[src/rtl/machine_pkg.sv]
// Shared definitions for the machine line parser and the compute units it feeds:
// ASCII tokens, decoder states and the wiring bitmask type.
package machine_pkg;

  localparam int DEF_WIRING_WIDTH   = 16;
  localparam int DEF_BUTTON_WIRINGS = 16;

  localparam logic [7:0] CHAR_LBRACKET = 8'h5B;
  localparam logic [7:0] CHAR_RBRACKET = 8'h5D;
  localparam logic [7:0] CHAR_HASH     = 8'h23;
  localparam logic [7:0] CHAR_DOT      = 8'h2E;
  localparam logic [7:0] CHAR_LPAREN   = 8'h28;
  localparam logic [7:0] CHAR_COMMA    = 8'h2C;
  localparam logic [7:0] CHAR_RPAREN   = 8'h29;
  localparam logic [7:0] CHAR_LBRACE   = 8'h7B;
  localparam logic [7:0] CHAR_RBRACE   = 8'h7D;
  localparam logic [7:0] CHAR_LF       = 8'h0A;
  localparam logic [7:0] CHAR_CR       = 8'h0D;
  localparam logic [7:0] CHAR_SPACE    = 8'h20;
  localparam logic [7:0] CHAR_0        = 8'h30;
  localparam logic [7:0] CHAR_9        = 8'h39;

  typedef enum logic [2:0] {
    ST_LINE_START,
    ST_DIAGRAM,
    ST_BETWEEN,
    ST_BUTTON,
    ST_JOLTAGE,
    ST_ERR_SKIP
  } decoder_state_t;

  typedef logic [DEF_WIRING_WIDTH-1:0] wiring_t;

  function automatic logic is_digit(input logic [7:0] c);
    return (c >= CHAR_0) && (c <= CHAR_9);
  endfunction

endpackage

[src/rtl/ascii_index_accumulator.sv]
// Decimal accumulator for button indices: value = value*10 + digit, saturating at 255.
// clear and digit in the same cycle start a fresh number with that digit.
module ascii_index_accumulator (
  input  logic       clk,
  input  logic       rst_n,
  input  logic       clear,
  input  logic       digit_valid,
  input  logic [3:0] digit,
  output logic [7:0] value
);

  logic [7:0]  base;
  logic [11:0] wide;
  logic [7:0]  value_next;

  always_comb begin
    base       = clear ? 8'd0 : value;
    wide       = ({4'd0, base} * 12'd10) + {8'd0, digit};
    value_next = base;
    if (digit_valid) begin
      value_next = (wide > 12'd255) ? 8'd255 : wide[7:0];
    end
  end

  always_ff @(posedge clk or negedge rst_n) begin
    if (!rst_n) begin
      value <= 8'd0;
    end else begin
      value <= value_next;
    end
  end

endmodule

[src/rtl/machine_line_decoder.sv]
// Parses ASCII machine lines into wiring bitmask strobes (diagram first, then one per button group)
// plus end-of-line / end-of-file markers; strobes are registered one cycle after the closing byte.
module machine_line_decoder
  import machine_pkg::*;
#(
  parameter int MAX_WIRING_WIDTH   = DEF_WIRING_WIDTH,
  parameter int MAX_BUTTON_WIRINGS = DEF_BUTTON_WIRINGS
) (
  input  logic                        clk,
  input  logic                        rst_n,
  input  logic                        inbound_valid,
  input  logic [7:0]                  inbound_data,
  input  logic                        inbound_eof,
  output logic                        end_of_file,
  output logic                        end_of_line,
  output logic                        wiring_valid,
  output logic [MAX_WIRING_WIDTH-1:0] wiring_data,
  output logic                        parse_error
);

  localparam int POS_W = $clog2(MAX_WIRING_WIDTH + 1);
  localparam int CNT_W = $clog2(MAX_BUTTON_WIRINGS + 1);
  localparam logic [MAX_WIRING_WIDTH-1:0] BIT0 = (MAX_WIRING_WIDTH)'(1);

  decoder_state_t              state, state_n;
  logic [POS_W-1:0]            pos, pos_n;
  logic [CNT_W-1:0]            btn_cnt, btn_cnt_n;
  logic [MAX_WIRING_WIDTH-1:0] diag, diag_n;
  logic [MAX_WIRING_WIDTH-1:0] bits, bits_n;
  logic                        have_digit, have_digit_n;

  logic                        take;
  logic                        acc_clear, acc_digit;
  logic [7:0]                  acc_value;
  logic                        pos_ok, idx_ok, cnt_ok;
  logic [MAX_WIRING_WIDTH-1:0] pos_mask, idx_mask;
  logic                        emit_wiring, emit_eol, err;
  logic [MAX_WIRING_WIDTH-1:0] emit_data;

  ascii_index_accumulator u_index (
    .clk         (clk),
    .rst_n       (rst_n),
    .clear       (acc_clear),
    .digit_valid (acc_digit),
    .digit       (inbound_data[3:0]),
    .value       (acc_value)
  );

  // Carriage returns are invisible to the parser and nothing is consumed once the file has ended.
  assign take     = inbound_valid && !end_of_file && (inbound_data != CHAR_CR);
  assign pos_ok   = pos < POS_W'(MAX_WIRING_WIDTH);
  assign idx_ok   = acc_value < 8'(MAX_WIRING_WIDTH);
  assign cnt_ok   = btn_cnt < CNT_W'(MAX_BUTTON_WIRINGS);
  assign pos_mask = BIT0 << pos;
  assign idx_mask = BIT0 << acc_value;

  always_comb begin
    state_n      = state;
    pos_n        = pos;
    btn_cnt_n    = btn_cnt;
    diag_n       = diag;
    bits_n       = bits;
    have_digit_n = have_digit;
    acc_clear    = 1'b0;
    acc_digit    = 1'b0;
    emit_wiring  = 1'b0;
    emit_eol     = 1'b0;
    emit_data    = '0;
    err          = 1'b0;

    if (take) begin
      case (state)
        ST_LINE_START: begin
          if (inbound_data == CHAR_LBRACKET) begin
            state_n   = ST_DIAGRAM;
            pos_n     = '0;
            btn_cnt_n = '0;
            diag_n    = '0;
          end else if (inbound_data != CHAR_LF) begin
            err = 1'b1;
          end
        end

        ST_DIAGRAM: begin
          if ((inbound_data == CHAR_DOT) || (inbound_data == CHAR_HASH)) begin
            if (!pos_ok) begin
              err = 1'b1;
            end else begin
              if (inbound_data == CHAR_HASH) begin
                diag_n = diag | pos_mask;
              end
              pos_n = pos + POS_W'(1);
            end
          end else if (inbound_data == CHAR_RBRACKET) begin
            emit_wiring = 1'b1;
            emit_data   = diag;
            state_n     = ST_BETWEEN;
          end else begin
            err = 1'b1;
          end
        end

        ST_BETWEEN: begin
          if (inbound_data == CHAR_LPAREN) begin
            if (!cnt_ok) begin
              err = 1'b1;
            end else begin
              state_n      = ST_BUTTON;
              bits_n       = '0;
              have_digit_n = 1'b0;
              acc_clear    = 1'b1;
            end
          end else if (inbound_data == CHAR_LBRACE) begin
            state_n = ST_JOLTAGE;
          end else if (inbound_data == CHAR_LF) begin
            emit_eol = 1'b1;
            state_n  = ST_LINE_START;
          end else if (inbound_data != CHAR_SPACE) begin
            err = 1'b1;
          end
        end

        ST_BUTTON: begin
          if (is_digit(inbound_data)) begin
            acc_digit    = 1'b1;
            have_digit_n = 1'b1;
          end else if ((inbound_data == CHAR_COMMA) || (inbound_data == CHAR_RPAREN)) begin
            // An empty slot or an out-of-range index poisons the line before any bit is set.
            if (!have_digit || !idx_ok) begin
              err = 1'b1;
            end else begin
              bits_n       = bits | idx_mask;
              have_digit_n = 1'b0;
              acc_clear    = 1'b1;
              if (inbound_data == CHAR_RPAREN) begin
                emit_wiring = 1'b1;
                emit_data   = bits | idx_mask;
                btn_cnt_n   = btn_cnt + CNT_W'(1);
                state_n     = ST_BETWEEN;
              end
            end
          end else begin
            err = 1'b1;
          end
        end

        ST_JOLTAGE: begin
          if (inbound_data == CHAR_RBRACE) begin
            state_n = ST_BETWEEN;
          end
        end

        ST_ERR_SKIP: begin
          if (inbound_data == CHAR_LF) begin
            state_n = ST_LINE_START;
          end
        end

        default: begin
          state_n = ST_LINE_START;
        end
      endcase

      // A newline that is itself unexpected still terminates the line, so resync immediately.
      if (err) begin
        state_n = (inbound_data == CHAR_LF) ? ST_LINE_START : ST_ERR_SKIP;
      end
    end
  end

  always_ff @(posedge clk or negedge rst_n) begin
    if (!rst_n) begin
      state        <= ST_LINE_START;
      pos          <= '0;
      btn_cnt      <= '0;
      diag         <= '0;
      bits         <= '0;
      have_digit   <= 1'b0;
      wiring_valid <= 1'b0;
      wiring_data  <= '0;
      end_of_line  <= 1'b0;
      parse_error  <= 1'b0;
      end_of_file  <= 1'b0;
    end else begin
      state        <= state_n;
      pos          <= pos_n;
      btn_cnt      <= btn_cnt_n;
      diag         <= diag_n;
      bits         <= bits_n;
      have_digit   <= have_digit_n;
      wiring_valid <= emit_wiring;
      end_of_line  <= emit_eol;
      parse_error  <= parse_error | err;
      end_of_file  <= end_of_file | inbound_eof;
      if (emit_wiring) begin
        wiring_data <= emit_data;
      end
    end
  end

endmodule

[config.mk]
export PLATFORM = asap7
export DESIGN_NAME = machine_line_decoder
export DESIGN_NICKNAME = d
export VERILOG_FILES = /design/src/rtl/machine_pkg.sv /design/src/rtl/ascii_index_accumulator.sv /design/src/rtl/machine_line_decoder.sv
export SDC_FILE = /design/constraint.sdc
export NUM_CORES = 1
export LEC_CHECK = 0
export BUFFER_PORTS_ARGS = -buffer_cell BUFx2_ASAP7_75t_R
export CORE_MARGIN = 2
export CORE_UTILIZATION = 62
export CORNER = WC
export DETAILED_ROUTE_END_ITERATION = 8
export GPL_ROUTABILITY_DRIVEN = 0
export PLACE_DENSITY_LB_ADDON = 0.08
export SETUP_SLACK_MARGIN = 2.0
export SLEW_MARGIN = 10
export SYNTH_ARGS = -nofsm -noshare
export SYNTH_HDL_FRONTEND = slang
export SYNTH_SLANG_ARGS = --single-unit
[constraint.sdc]
# times in ps, capacitances in fF
create_clock -name clk -period 2280 [get_ports clk]
set_input_delay 228 -clock clk [delete_from_list [all_inputs] [get_ports clk]]
set_output_delay 228 -clock clk [all_outputs]
set_load 1 [all_outputs]
### Word level (Yosys, flattened, before mapping)

Index checks and enable logic that the tools add are counted.

* $add $sub $neg: 3
* multipliers: 1
* divide/modulo/power cells: 0
* magnitude comparators: 6
* equal/unequal tests: 39
* shift-type cells: 2
* multiplexer cells: 91
* bitwise gates (word level): 4
* reductions and logical operators: 19

Operators with widths (count)
* 16-bit two-way mux: 16
* 16-bit case mux with 2 select lines: 3
* 3-bit two-way mux: 14
* 1-bit two-way mux: 41
* 8-bit by 6-bit == test with 1-bit output (second input constant): 5
* 5-bit two-way mux: 7
* 8-bit by 7-bit == test with 1-bit output (second input constant): 4
* 16-bit OR: 2
* 3-bit inequality test (second input constant): 10
* 8-bit two-way mux: 3
* 2-bit inequality test (second input constant): 10
* 5-bit case mux with 2 select lines: 2
* 3-bit case mux with 6 select lines: 1
* 8-bit by 4-bit inequality test with 1-bit output (second input constant): 2
* 1-bit by 5-bit left shift with 16-bit output (first input constant): 1
* 1-bit by 8-bit left shift with 16-bit output (first input constant): 1
* 7-bit AND reduction: 2
* 12-bit by 4-bit adder with 12-bit output: 1
* 12-bit by 8-bit > comparator with 1-bit output (second input constant): 1
* 6-bit AND reduction: 2
* 8-bit by 3-bit multiplier with 11-bit output (second input constant): 1
* 5-bit by 1-bit adder with 5-bit output (second input constant): 2
* 5-bit less-than comparator (second input constant): 2
* 10-bit AND reduction: 1
* 18 further kinds: 31

* bits in registers: 74
* latch bits: 0
* bits in writable memories: 0
* memory bits (read-only): 0
* input port bits: 12
* output and inout bits: 20
* word-level logic and storage cells: 177
* memories kept: 0

### Logic depth before layout (Yosys ltp)

Gate-level depths: netlist of run 1.

* depth in word-level cells: 14
* depth in mapped cells: 18
* mapped depth without buffers: 13

### Cells and area by module

From an unflattened synthesis of run 1, not the netlist that was laid out.

* cell total of the unflattened synthesis: 560
* area total of the unflattened synthesis: 74.883 µm²

By module, submodules not included
* machine_line_decoder: times used 1, cells an instance 416, area an instance 57.241 µm², seq. area each 25.019 µm²
* ascii_index_accumulator: times used 1, cells an instance 144, area an instance 17.642 µm², seq. area each 3.033 µm²

### Least setup slack after synthesis of run 1

No wires, ideal clock.

* path kind: in2reg
* start point: input port inbound_data[3]
* end point: register u_index.value[1]
* setup time: 34.0 ps
* data arrival time: 969.8 ps
* data required time: 2246.0 ps
* slack: 1276.2 ps
* cell stages on the path: 18
* path buffers: 5
* cells stage by stage: BUFx2 NAND2x1 OR4x1 AND3x2 AND3x2 BUFx6f BUFx2 BUFx2 OR3x1 FAx1 OA21x2 OA21x2 NOR2x1 OR4x1 NOR3x1 OR5x1 BUFx6f OA21x2

* word-level cells in the longest chain between the ends: 12
* elaborated cells on any way between the ends: 23
* classes of those cells: add/sub (1); mul (1); order compare (3); eq/ne (4); mux (11); reduce/logical (3)

RTL lines
* from (decl): line machine_line_decoder.sv:12 `input logic [7:0] inbound_data,`
* parallel branches: the longest is 11 deep, another holds 12-bit by 4-bit adder with 12-bit output
* 8-bit two-way mux (*): line ascii_index_accumulator.sv:20 `if (digit_valid) begin`
* net u_index.value_next[1]: line ascii_index_accumulator.sv:14 `logic [7:0] value_next;`
* to (signal assigned): line ascii_index_accumulator.sv:29 `value <= value_next;`
* to (decl): line ascii_index_accumulator.sv:9 `output logic [7:0] value`

Mark *: on every way through the listed nets, which the timed path passes.
A chain may end at the register's enable or synchronous reset.

### Final worst setup path of run 1

* start point: input port inbound_data[5]
* end point: register u_index.value[1]

Same word-level chain as after synthesis.

==> flow_summary.toml, run 1 <==
[outcome]
outcome = "complete, no violations"

[timing]
setup-tns-final_ps = 0
worst_slew_pin_slew_ps = 250
post-route-period-util_pct = 43.8
report.final.hold_viol_count = 0
slew_headroom_pct = 21.8
layout_min_cycle_time_ps = 999
max_freq_ghz = 1.00
final-max-slew-violation-count = 0
worst_clock_skew_ps = 9.65
finalSetupViolations = 0
unrepaired_setup_endpoints_after_global_routing = "no"

[synthesis]
synth_largest_type_area_fraction_pct = 40.4
post_synth_instance_area_um2 = 69.4
synth.avg_cell_area_um2 = 0.139
cells_taking_the_most_area_after_synthesis = "DFFASRHQNx1, OA21x2, NOR2x1, OAI22x1, OR3x1"
predominant_post_synthesis_flop_cell = "DFFASRHQNx1"
yosysMostFrequentCell = "DFFASRHQNx1"
syn_inst = 498
seq_area_frac_synth_pct = 40.4
synthTopCellsByCount = "DFFASRHQNx1, OA21x2, INVx1, NOR2x1, OR3x1"
synth.largest_area_cell = "DFFASRHQNx1"
ys_ff_latch = 74
ffs_w_async_s_r_synth_pct = 100
yosys_warn_count = 1
synth_cell_type_count = 39

[placement]
dp_hpwl_mm = 1.02
place.detailed.instances = 651
numPortBuffers = 31

[power_and_ir_drop]
vdd_drop_max_v = 0.000347
leakagePower_nw = 876
p_per_area_mw_per_mm2 = 653

[min_path]
timing.hold.worst.start = "wiring_data[10]"
hold_path_class = "reg -> reg"

[route]
route.antenna.remaining_nets = 0
route.detailed.wl_per_inst_um = 2.01
detail_route.vias_per_cell = 7.33
drt_pass1_iterations = 4
drt-initial-drc-count = 162
drt-total-wl_mm = 1.34
post-route-drc-count = 0
num_vias = 4888

[worst_setup_path]
timing.critical_path.to_type = "register"
worstPathRequired_ps = 2349
worstReg2RegEnd = "u_index.value[3]"
worstSetupPathType = "in -> reg"
critical_path.most_common_cell = "OR4x1"
critical_path.endpoint = "u_index.value[1]"
cp_num_buf_inv = 2
timing.critical_path.depth = 15
critical_path.max_stage_delay_ps = 104
critical_path.cell_chain = "BUFx2 > OR4x1 > OR4x1 > NAND2x1 > BUFx2 > OR4x1 > NAND2x1 > FAx1 > OA21x2 > OA21x2 > NOR2x1 > OR4x1 > NOR3x1 > OR5x1 > OA21x2"
crit_path_start = "inbound_data[5]"
rr_startpoint = "u_index.value[4]"
reg2reg_depth = 13
timing.critical_path.fanout_max = 22
critical_path.startpoint_type = "input pin"
timing.critical_path.max_delay_family = "simple AND/OR/NAND/NOR gates"
worst-endpoint-arrival_ps = 1068
critical_path.slowest_cell = "BUFx2"
timing.reg2reg.setup_slack_ps = 1361

[cts]
postCtsHoldBufs = 0
ctsLongestPathBuffers = 2
numClockSinks = 74
post-cts-setup-buffers = 0
post_cts_resized = 0
clk_transition_reported_paths_ps = 62
tritoncts.num_buffers = 9
tritoncts = "done"
cts_root_buf = "BUFx2"
htree_levels = 3
insertion_delay_ps = 100

[floorplanning]
die_width_um = 14.6
die_y_um = 14.6
design.core.area_um2 = 108
placement_rows = 38
start_util_pct = 64.3
die_area_um2 = 213
top_level_ports = 32

[grt]
global_route.usage.total_pct = 7.68
grt_remaining_overflow = 0
grt_pass1_vias = 4373
maximum_number_of_pins_on_one_net_before_global_route_repair = 54
grt_first_pass_wirelength_mm = 2.16

[job]
timing.max_cap.violations = 0

[layout]
layout_area_overhead_pct = 10.1
final_layout_net_count = 601
antenna_cells = 0
layoutNonFillerInstCount = 667
fillers = 592
layout-drive-gt1-share_pct = 32.3
-- registers in the layout (all words and copies together), names as in the netlist --
register       cells
pos                5
state              3
bits              16
diag              16
parse_error        1
have_digit         1
end_of_file        1
wiring_valid       1
u_index.value      8
end_of_line        1
wiring_data       16
btn_cnt            5
-- stage by stage --
| step | hold WS, ps | util [%] | cell area [µm²] | total power, mW | worst slack (ps) |
|---|---|---|---|---|---|
| global route | 83.1 | 70.8 | 76.4 | 0.0516 | 1263 |
| floorplan | 79.7 | - | 72.6 | 0.0303 | 1276 |
| finish | 81.7 | 70.8 | 76.4 | 0.0499 | 1281 |
| CTS | 81.3 | 70.8 | 76.4 | 0.0500 | 1291 |
| detailed placement | 82.9 | 69.3 | 74.8 | 0.0316 | 1186 |
| global placement | 82.7 | 69.3 | 74.8 | 0.0315 | 1210 |
-- cells by family after synthesis --
family / Yosys count / share of synthesized area, %
simple gates: 170 / 22.6
compound gates: 147 / 24.7
buf+inv: 84 / 7.10
flops: 74 / 40.4
xor+xnor: 16 / 3.70
fa+ha+maj: 6 / 1.45
other cells: 1 / 0.0630
-- worst min path at each step --
stage,endpoint,slack (ps),depth (start not counted)
final,wiring_data[10],82,1
after global routing,wiring_data[14],83,1
after CTS,wiring_data[10],81,1
after detailed placement,wiring_data[8],83,1
after global placement,wiring_data[2],83,1
after floorplan,wiring_data[0],80,1
-- routing by layer --
metal / track usage, % / wire length [µm]
M7: 0 / 0
M6: 0 / 0
M5: 2.31 / 35
M4: 1.57 / 126
M3: 15.7 / 683
M2: 17.8 / 499
-- power breakdown --
part	leakage, nW	internal (mW)	total [mW]	switching, mW
combinational	651	0.00231	0.00668	0.00372
sequential	198	0.0234	0.0242	0.000643
clock	26.6	0.00800	0.0191	0.0110
total	876	0.0337	0.0499	0.0154
-- cells in the final DEF (no fill, tap or decap), types with 3 or more instances in the layout --
cell         netlist  routed
DFFASRHQNx1       74      74
TIEHIx1            1      74
OA21x2            65      65
INVx1             52      52
NOR2x1            44      44
BUFx2             20      43
OR3x1             29      29
NAND2x1           20      20
OAI22x1           18      18
OR2x2             16      16
OA22x2            16      16
AND2x2            14      14
OAI21x1           14      14
AND3x1            13      13
XNOR2x2           12      12
AOI21x1           11      11
AO21x1            10      10
OR4x1             10      10
AND4x1            10      10
OR5x1              6       6
XOR2x2             4       4
OA211x2            4       4
AND5x1             3       3
MAJx2              3       3
FAx1               3       3
-- cell type report --
cell class / instances / area, µm² / area share (%)
clock buffers: 12 / 1.24 / 1.62
clock inverters: 4 / 0.379 / 0.496
inverters: 53 / 2.33 / 3.05
multi-input cells: 339 / 36.4 / 47.6
flip-flops and latches: 74 / 28.1 / 36.7
well taps: 76 / 2.22 / 2.90
tie cells: 74 / 3.24 / 4.23
repair buffers: 35 / 2.57 / 3.36
(Power assumes the default switching activity.)
==> run 2: changes to the inputs <==
--- a/config.mk
+++ b/config.mk
@@ -7,7 +7,7 @@
 export LEC_CHECK = 0
 export BUFFER_PORTS_ARGS = -buffer_cell BUFx2_ASAP7_75t_R
 export CORE_MARGIN = 2
-export CORE_UTILIZATION = 62
+export CORE_UTILIZATION = 61
 export CORNER = WC
 export DETAILED_ROUTE_END_ITERATION = 8
 export GPL_ROUTABILITY_DRIVEN = 0
==> constraint.sdc (replaced) <==
# times in ps, capacitances in fF
create_clock -name clk -period 1010 [get_ports clk]
set_input_delay 101 -clock clk [delete_from_list [all_inputs] [get_ports clk]]
set_output_delay 101 -clock clk [all_outputs]
set_load 1 [all_outputs]
==> run 2 against run 1 <==
- die area increased by 1.2%
- combinational power increased by 110%
- first-iteration DRC count decreased by 3.1%
- sequential share of layout area increased by 0.084 points
- clock-buffer cell count unchanged
- hold slack got worse by 58 ps
- sequential power increased by 120%
- core utilization decreased by 0.52 points
- global-route usage increased by 0.14 points
- design area decreased by 0.23%
- setup slack got worse by 1200 ps
- critical path type is now reg -> reg
- flip-flop and latch count unchanged
==> flow_summary.toml, run 2 (synthesis results as in run 1) <==
[cts]
numClockSinks = 74
tritoncts = "done"
htree_levels = 3
postCtsHoldBufs = 0
ctsLongestPathBuffers = 2
post-cts-setup-buffers = 0
cts_root_buf = "BUFx2"
clk_transition_reported_paths_ps = 57
post_cts_resized = 0
insertion_delay_ps = 99
tritoncts.num_buffers = 9

[floorplanning]
start_util_pct = 64.0
die_width_um = 14.7
top_level_ports = 32
die_y_um = 14.7
placement_rows = 38
design.core.area_um2 = 109
die_area_um2 = 215

[layout]
top_regs = "bits: 16 flops, diag: 16 flops, wiring_data: 16 flops"
finish.instance_area_um2 = 76.3
layout_area_overhead_pct = 9.83
antenna_cells = 0
layout.cells.most_common_list = "DFFASRHQNx1, TIEHIx1, OA21x2, INVx1, BUFx2"
final_layout_net_count = 603
layout-drive-gt1-share_pct = 32.5

[outcome]
outcome = "complete, no violations"

[grt]
grt_first_pass_wirelength_mm = 2.22
maximum_number_of_pins_on_one_net_before_global_route_repair = 44
grt_remaining_overflow = 0
grt_util_m2_pct = 18.4
grt_pass1_vias = 4509
m3_usage_pct = 16.0
grt_busiest_layer = "M2"
grt.m4_usage_pct = 2.12
global_route.usage.total_pct = 7.83

[timing]
setup-tns-final_ps = 0
post-route-period-util_pct = 87.1
worst_clock_skew_ps = 9.71
hold_slack_ps = 23.5
finalSetupViolations = 0
slew_headroom_pct = 33.5
unrepaired_setup_endpoints_after_global_routing = "no"
final-max-slew-violation-count = 0
layout_min_cycle_time_ps = 880
report.final.hold_viol_count = 0
max_freq_ghz = 1.14
worst_slew_pin_slew_ps = 213

[route]
route.detailed.wl_per_inst_um = 2.04
num_vias = 4949
post-route-drc-count = 0
route.antenna.remaining_nets = 0
detail_route.vias_per_cell = 7.40
drt_pass1_iterations = 4
drt-total-wl_mm = 1.37
drt-initial-drc-count = 157

[worst_setup_path]
timing.critical_path.fanout_max = 21
timing.critical_path.to_type = "register"
worstReg2RegEnd = "u_index.value[4]"
worstSetupPathType = "reg -> reg"
critical_path.cell_chain = "INVx1 > OR3x1 > AO21x2 > AND3x2 > OR3x1 > FAx1 > OA21x2 > OA21x2 > NOR2x1 > OR4x1 > NOR3x1 > OR5x1 > OA21x2"
critical_path.startpoint_type = "register"
critical_path.max_stage_delay_ps = 143
critical_path.most_common_cell = "OA21x2"
timing.reg2reg.setup_slack_ps = 130
reg2reg_depth = 13
timing.critical_path.max_delay_family = "simple AND/OR/NAND/NOR gates"
worst-endpoint-arrival_ps = 949
rr_startpoint = "state[2]"
cp_num_buf_inv = 1
worstPathRequired_ps = 1079
critical_path.slowest_cell = "DFFASRHQNx1"

[job]
timing.max_cap.violations = 0

[power_and_ir_drop]
vdd_drop_max_v = 0.000729
leakagePower_nw = 872
p_per_area_mw_per_mm2 = 1380

[placement]
dp_hpwl_mm = 1.03
numPortBuffers = 31
dpl-instance-area_um2 = 75.0

[min_path]
hold_path_class = "in -> async"
-- run 2: changes by cell type in the layout (fill, tap and decap cells not counted), sizes merged --
cell and change:
BUF +2
-- run 2: how the worst max path moves through the flow --
| stage | startpoint | endpoint | slack (ps) | cells after the start |
|---|---|---|---|---|
| floorplan | inbound_data[3] | u_index.value[1] | 133 | 18 |
| finish | state[2] | u_index.value[4] | 130 | 13 |
| global route | state[2] | u_index.value[5] | 102 | 13 |
| global placement | inbound_data[5] | u_index.value[4] | 152 | 14 |
| detailed placement | inbound_data[5] | u_index.value[5] | 135 | 14 |
| CTS | state[2] | u_index.value[5] | 135 | 13 |
-- run 2: through the flow --
stage	std cells	total power [mW]	setup WS, ps	util [%]
2_1_floorplan	571	0.0674	133	-
3_3_place_gp	653	0.0700	152	69.0
3_5_place_dp	653	0.0703	135	69.0
4_1_cts	669	0.105	135	70.2
5_1_grt	669	0.109	102	70.2
6_report	669	0.105	130	70.2
-- run 2: final cells by class --
cell class	instances	area [µm²]
Clock inverter	4	0.321
Tap cell	76	2.22
Multi-Input combinational cell	339	36.4
Tie cell	74	3.24
Fill cell	578	32.3
Clock buffer	12	0.977
Sequential cell	74	28.1
Inverter	53	2.33
Timing Repair Buffer	37	2.71
-- run 2: power by group --
group	leakage [nW]	switching, mW	total [mW]	internal (mW)
clock	18.6	0.0236	0.0362	0.0126
combinational	656	0.00846	0.0143	0.00521
sequential	198	0.00142	0.0544	0.0528
-- run 2: worst reg2reg max path, stage by stage (launching register included) --
cell	delay, ps
DFFASRHQNx1	143
INVx1	52
OR3x1	73
AO21x2	51
AND3x2	65
OR3x1	66
FAx1	69
OA21x2	56
OA21x2	32
NOR2x1	25
OR4x1	71
NOR3x1	28
OR5x1	70
OA21x2	51
-- run 2: routing by layer --
| metal | wire [µm] | share of wire [%] | vias to the layer above |
|---|---|---|---|
| M1 | - | - | 1828 |
| M2 | 501 | 37 | 2760 |
| M3 | 691 | 51 | 329 |
| M4 | 140 | 10 | 32 |
| M5 | 31 | 2.3 | 0 |
| M6 | 0 | 0 | 0 |
| M7 | 0 | 0 | - |
==> run 3: changes to the inputs <==
--- a/config.mk
+++ b/config.mk
@@ -5,9 +5,11 @@
 export SDC_FILE = /design/constraint.sdc
 export NUM_CORES = 1
 export LEC_CHECK = 0
+export ABC_AREA = 1
 export BUFFER_PORTS_ARGS = -buffer_cell BUFx2_ASAP7_75t_R
+export CAP_MARGIN = 20
 export CORE_MARGIN = 2
-export CORE_UTILIZATION = 61
+export CORE_UTILIZATION = 62
 export CORNER = WC
 export DETAILED_ROUTE_END_ITERATION = 8
 export GPL_ROUTABILITY_DRIVEN = 0
==> run 3 against run 2 <==
- die area is 3.5% higher
- global-route usage is 0.18 points higher
- clock power is 28% higher
- fmax is 1.4% higher
- clock skew is 2.4 ps lower
- total power is 5.2% higher
- critical path depth is 4 higher
- area after synthesis is 6.5% higher
- critical path type unchanged
- critical endpoint unchanged
==> flow_summary.toml, run 3 <==
[outcome]
outcome = "complete, no violations"

[worst_setup_path]
critical_path.slowest_cell = "DFFASRHQNx1"
critical_path.cell_chain = "NAND3x1 > NOR2x1 > AND2x2 > AOI21x1 > OAI21x1 > XOR2x2 > NAND2x1 > INVx1 > FAx1 > INVx1 > AOI21x1 > NOR2x1 > NOR2x2 > OAI21x1 > NAND2x2 > NOR2x2 > AOI21x1"
worstSetupPathType = "reg -> reg"
rr_startpoint = "u_index.value[5]"
critical_path.most_common_cell = "AOI21x1"
timing.critical_path.max_delay_family = "simple AND/OR/NAND/NOR gates"
timing.critical_path.depth = 17
worst-endpoint-arrival_ps = 927
critical_path.endpoint = "u_index.value[4]"
timing.reg2reg.setup_slack_ps = 142
worstReg2RegEnd = "u_index.value[4]"
timing.critical_path.fanout_max = 8
worstPathRequired_ps = 1069
timing.critical_path.to_type = "register"
critical_path.max_stage_delay_ps = 141
cp_num_buf_inv = 2
reg2reg_depth = 17
critical_path.startpoint_type = "register"
crit_path_start = "u_index.value[5]"

[timing]
post-route-period-util_pct = 86.0
max_freq_ghz = 1.15
setup-tns-final_ps = 0
slew_headroom_pct = 27.9
worst_slew_pin_slew_ps = 231
report.final.hold_viol_count = 0
layout_min_cycle_time_ps = 868
finalSetupViolations = 0
unrepaired_setup_endpoints_after_global_routing = "no"
final-max-slew-violation-count = 0
worst_clock_skew_ps = 7.30

[route]
drt-total-wl_mm = 1.46
drt-initial-drc-count = 147
routed-wl-m3_um = 753
route.antenna.remaining_nets = 0
m4_length_um = 157
num_vias = 5380
route.detailed.wl_per_inst_um = 1.90
detail_route.vias_per_cell = 7.01
post-route-drc-count = 0
wirelength_m2_um = 531
drt_pass1_iterations = 4

[job]
timing.max_cap.violations = 0

[synthesis]
synth.avg_cell_area_um2 = 0.126
yosys.area_share.simple_pct = 26.9
post_synth_instance_area_um2 = 73.9
ffs_w_async_s_r_synth_pct = 100
synth_compound_gate_area_share_pct = 23.4
synth_cell_type_count = 35
cells_taking_the_most_area_after_synthesis = "DFFASRHQNx1, AO21x1, INVx1, AND3x1, NOR2x1"
synth_comb_area_leader = "simple AND/OR/NAND/NOR gates"
syn_inst = 587
yosys_warn_count = 1
synth.largest_area_cell = "DFFASRHQNx1"
seq_area_frac_synth_pct = 37.9
yosys.area_share.adder_pct = 0.828
yosysMostFrequentCell = "INVx1"
synthTopCellsByCount = "INVx1, DFFASRHQNx1, AO21x1, AND3x1, NOR2x1"
synth_largest_type_area_fraction_pct = 37.9
ys_ff_latch = 74
synthesized_area_fraction_occupied_by_xor_and_xnor_cells_pct = 1.95
predominant_post_synthesis_flop_cell = "DFFASRHQNx1"

[grt]
grt_util_m2_pct = 18.5
global_route.usage.total_pct = 8.00
grt_first_pass_wirelength_mm = 2.40
m3_usage_pct = 16.7
grt.m4_usage_pct = 2.17
maximum_number_of_pins_on_one_net_before_global_route_repair = 41
grt_pass1_vias = 4927
grt_busiest_layer = "M2"
grt_remaining_overflow = 0

[cts]
htree_levels = 3
postCtsHoldBufs = 0
numClockSinks = 74
post_cts_resized = 0
post-cts-setup-buffers = 0
tritoncts = "done"
cts_root_buf = "BUFx4"
clk_transition_reported_paths_ps = 35
insertion_delay_ps = 92
tritoncts.num_buffers = 9
ctsLongestPathBuffers = 2

[layout]
seqCellArea_um2 = 28.1
final_util_pct = 71.7
antenna_cells = 0
most_common_cell_after_layout_fill_and_taps_aside = "INVx1"
top_regs = "bits: 16 flops, diag: 16 flops, wiring_data: 16 flops"
layout_area_overhead_pct = 10.8
layout-drive-gt1-share_pct = 18.1
layout.cells.most_common_list = "INVx1, DFFASRHQNx1, TIEHIx1, AO21x1"
fillers = 627
multi_input_logic_area_um2 = 39.3
final_layout_net_count = 700

[placement]
numPortBuffers = 31
dp_hpwl_mm = 1.11

[floorplanning]
die_y_um = 14.9
die_area_um2 = 223
design.core.area_um2 = 114
placement_rows = 39
top_level_ports = 32
start_util_pct = 64.7
die_width_um = 14.9

[power_and_ir_drop]
vdd_drop_max_v = 0.000825
p_per_area_mw_per_mm2 = 1350
leakagePower_nw = 907

[min_path]
hold_path_class = "in -> async"
[run 3: cell families (layout without fill, tap and decap cells)]
group,Yosys count,count (layout)
other,1,74
xor gates and xnor gates,9,9
adders and majority gates,3,3
DFF,74,74
and+or+nand+nor,210,210
AOI/OAI and AO/OA,162,162
buffers and inverters,128,158
[run 3: worst min-delay path by stage]
stage                            from          end  slack [ps]  cells past startpoint
after floorplan                 rst_n      bits[0]          73                      0
after global placement     have_digit   have_digit          84                      1
after detailed placement   have_digit   have_digit          84                      1
after CTS                       rst_n  end_of_file          37                      1
after global routing      inbound_eof  end_of_file          34                      2
final                           rst_n  end_of_file          36                      1
[run 3: final cells by class]
class | instances | share of cell area (%)
Clock buffer | 13 | 1.85
Clock inverter | 3 | 0.320
Inverter | 107 | 5.80
Multi-Input combinational cell | 384 | 47.9
Sequential cell | 74 | 34.2
Tap cell | 78 | 2.78
Tie cell | 74 | 3.95
Timing Repair Buffer | 35 | 3.13
[run 3: routing by layer]
metal	part of all wire, %	up-vias
M2	36	2941
M1	-	2051
M7	0	-
M3	52	363
M4	11	25
M6	0	0
M5	1.3	0
[run 3: metrics by stage]
step	cell area (µm²)	hold slack, ps	std cells	power (mW)	setup slack [ps]
2_1_floorplan	77.1	72.8	660	0.0621	229
3_3_place_gp	80.1	83.5	752	0.0649	170
3_5_place_dp	80.1	84.2	752	0.0652	146
4_1_cts	81.9	37.1	768	0.110	147
5_1_grt	81.9	33.9	768	0.114	101
6_report	81.9	36.1	768	0.110	142
[run 3: where the power goes]
group | internal, mW | total, mW | leakage, nW | switching (mW)
Sequential | 0.0418 | 0.0434 | 150 | 0.00153
Combinational | 0.00689 | 0.0207 | 727 | 0.0131
Clock | 0.0223 | 0.0462 | 29.9 | 0.0239
Total | 0.0709 | 0.110 | 907 | 0.0385
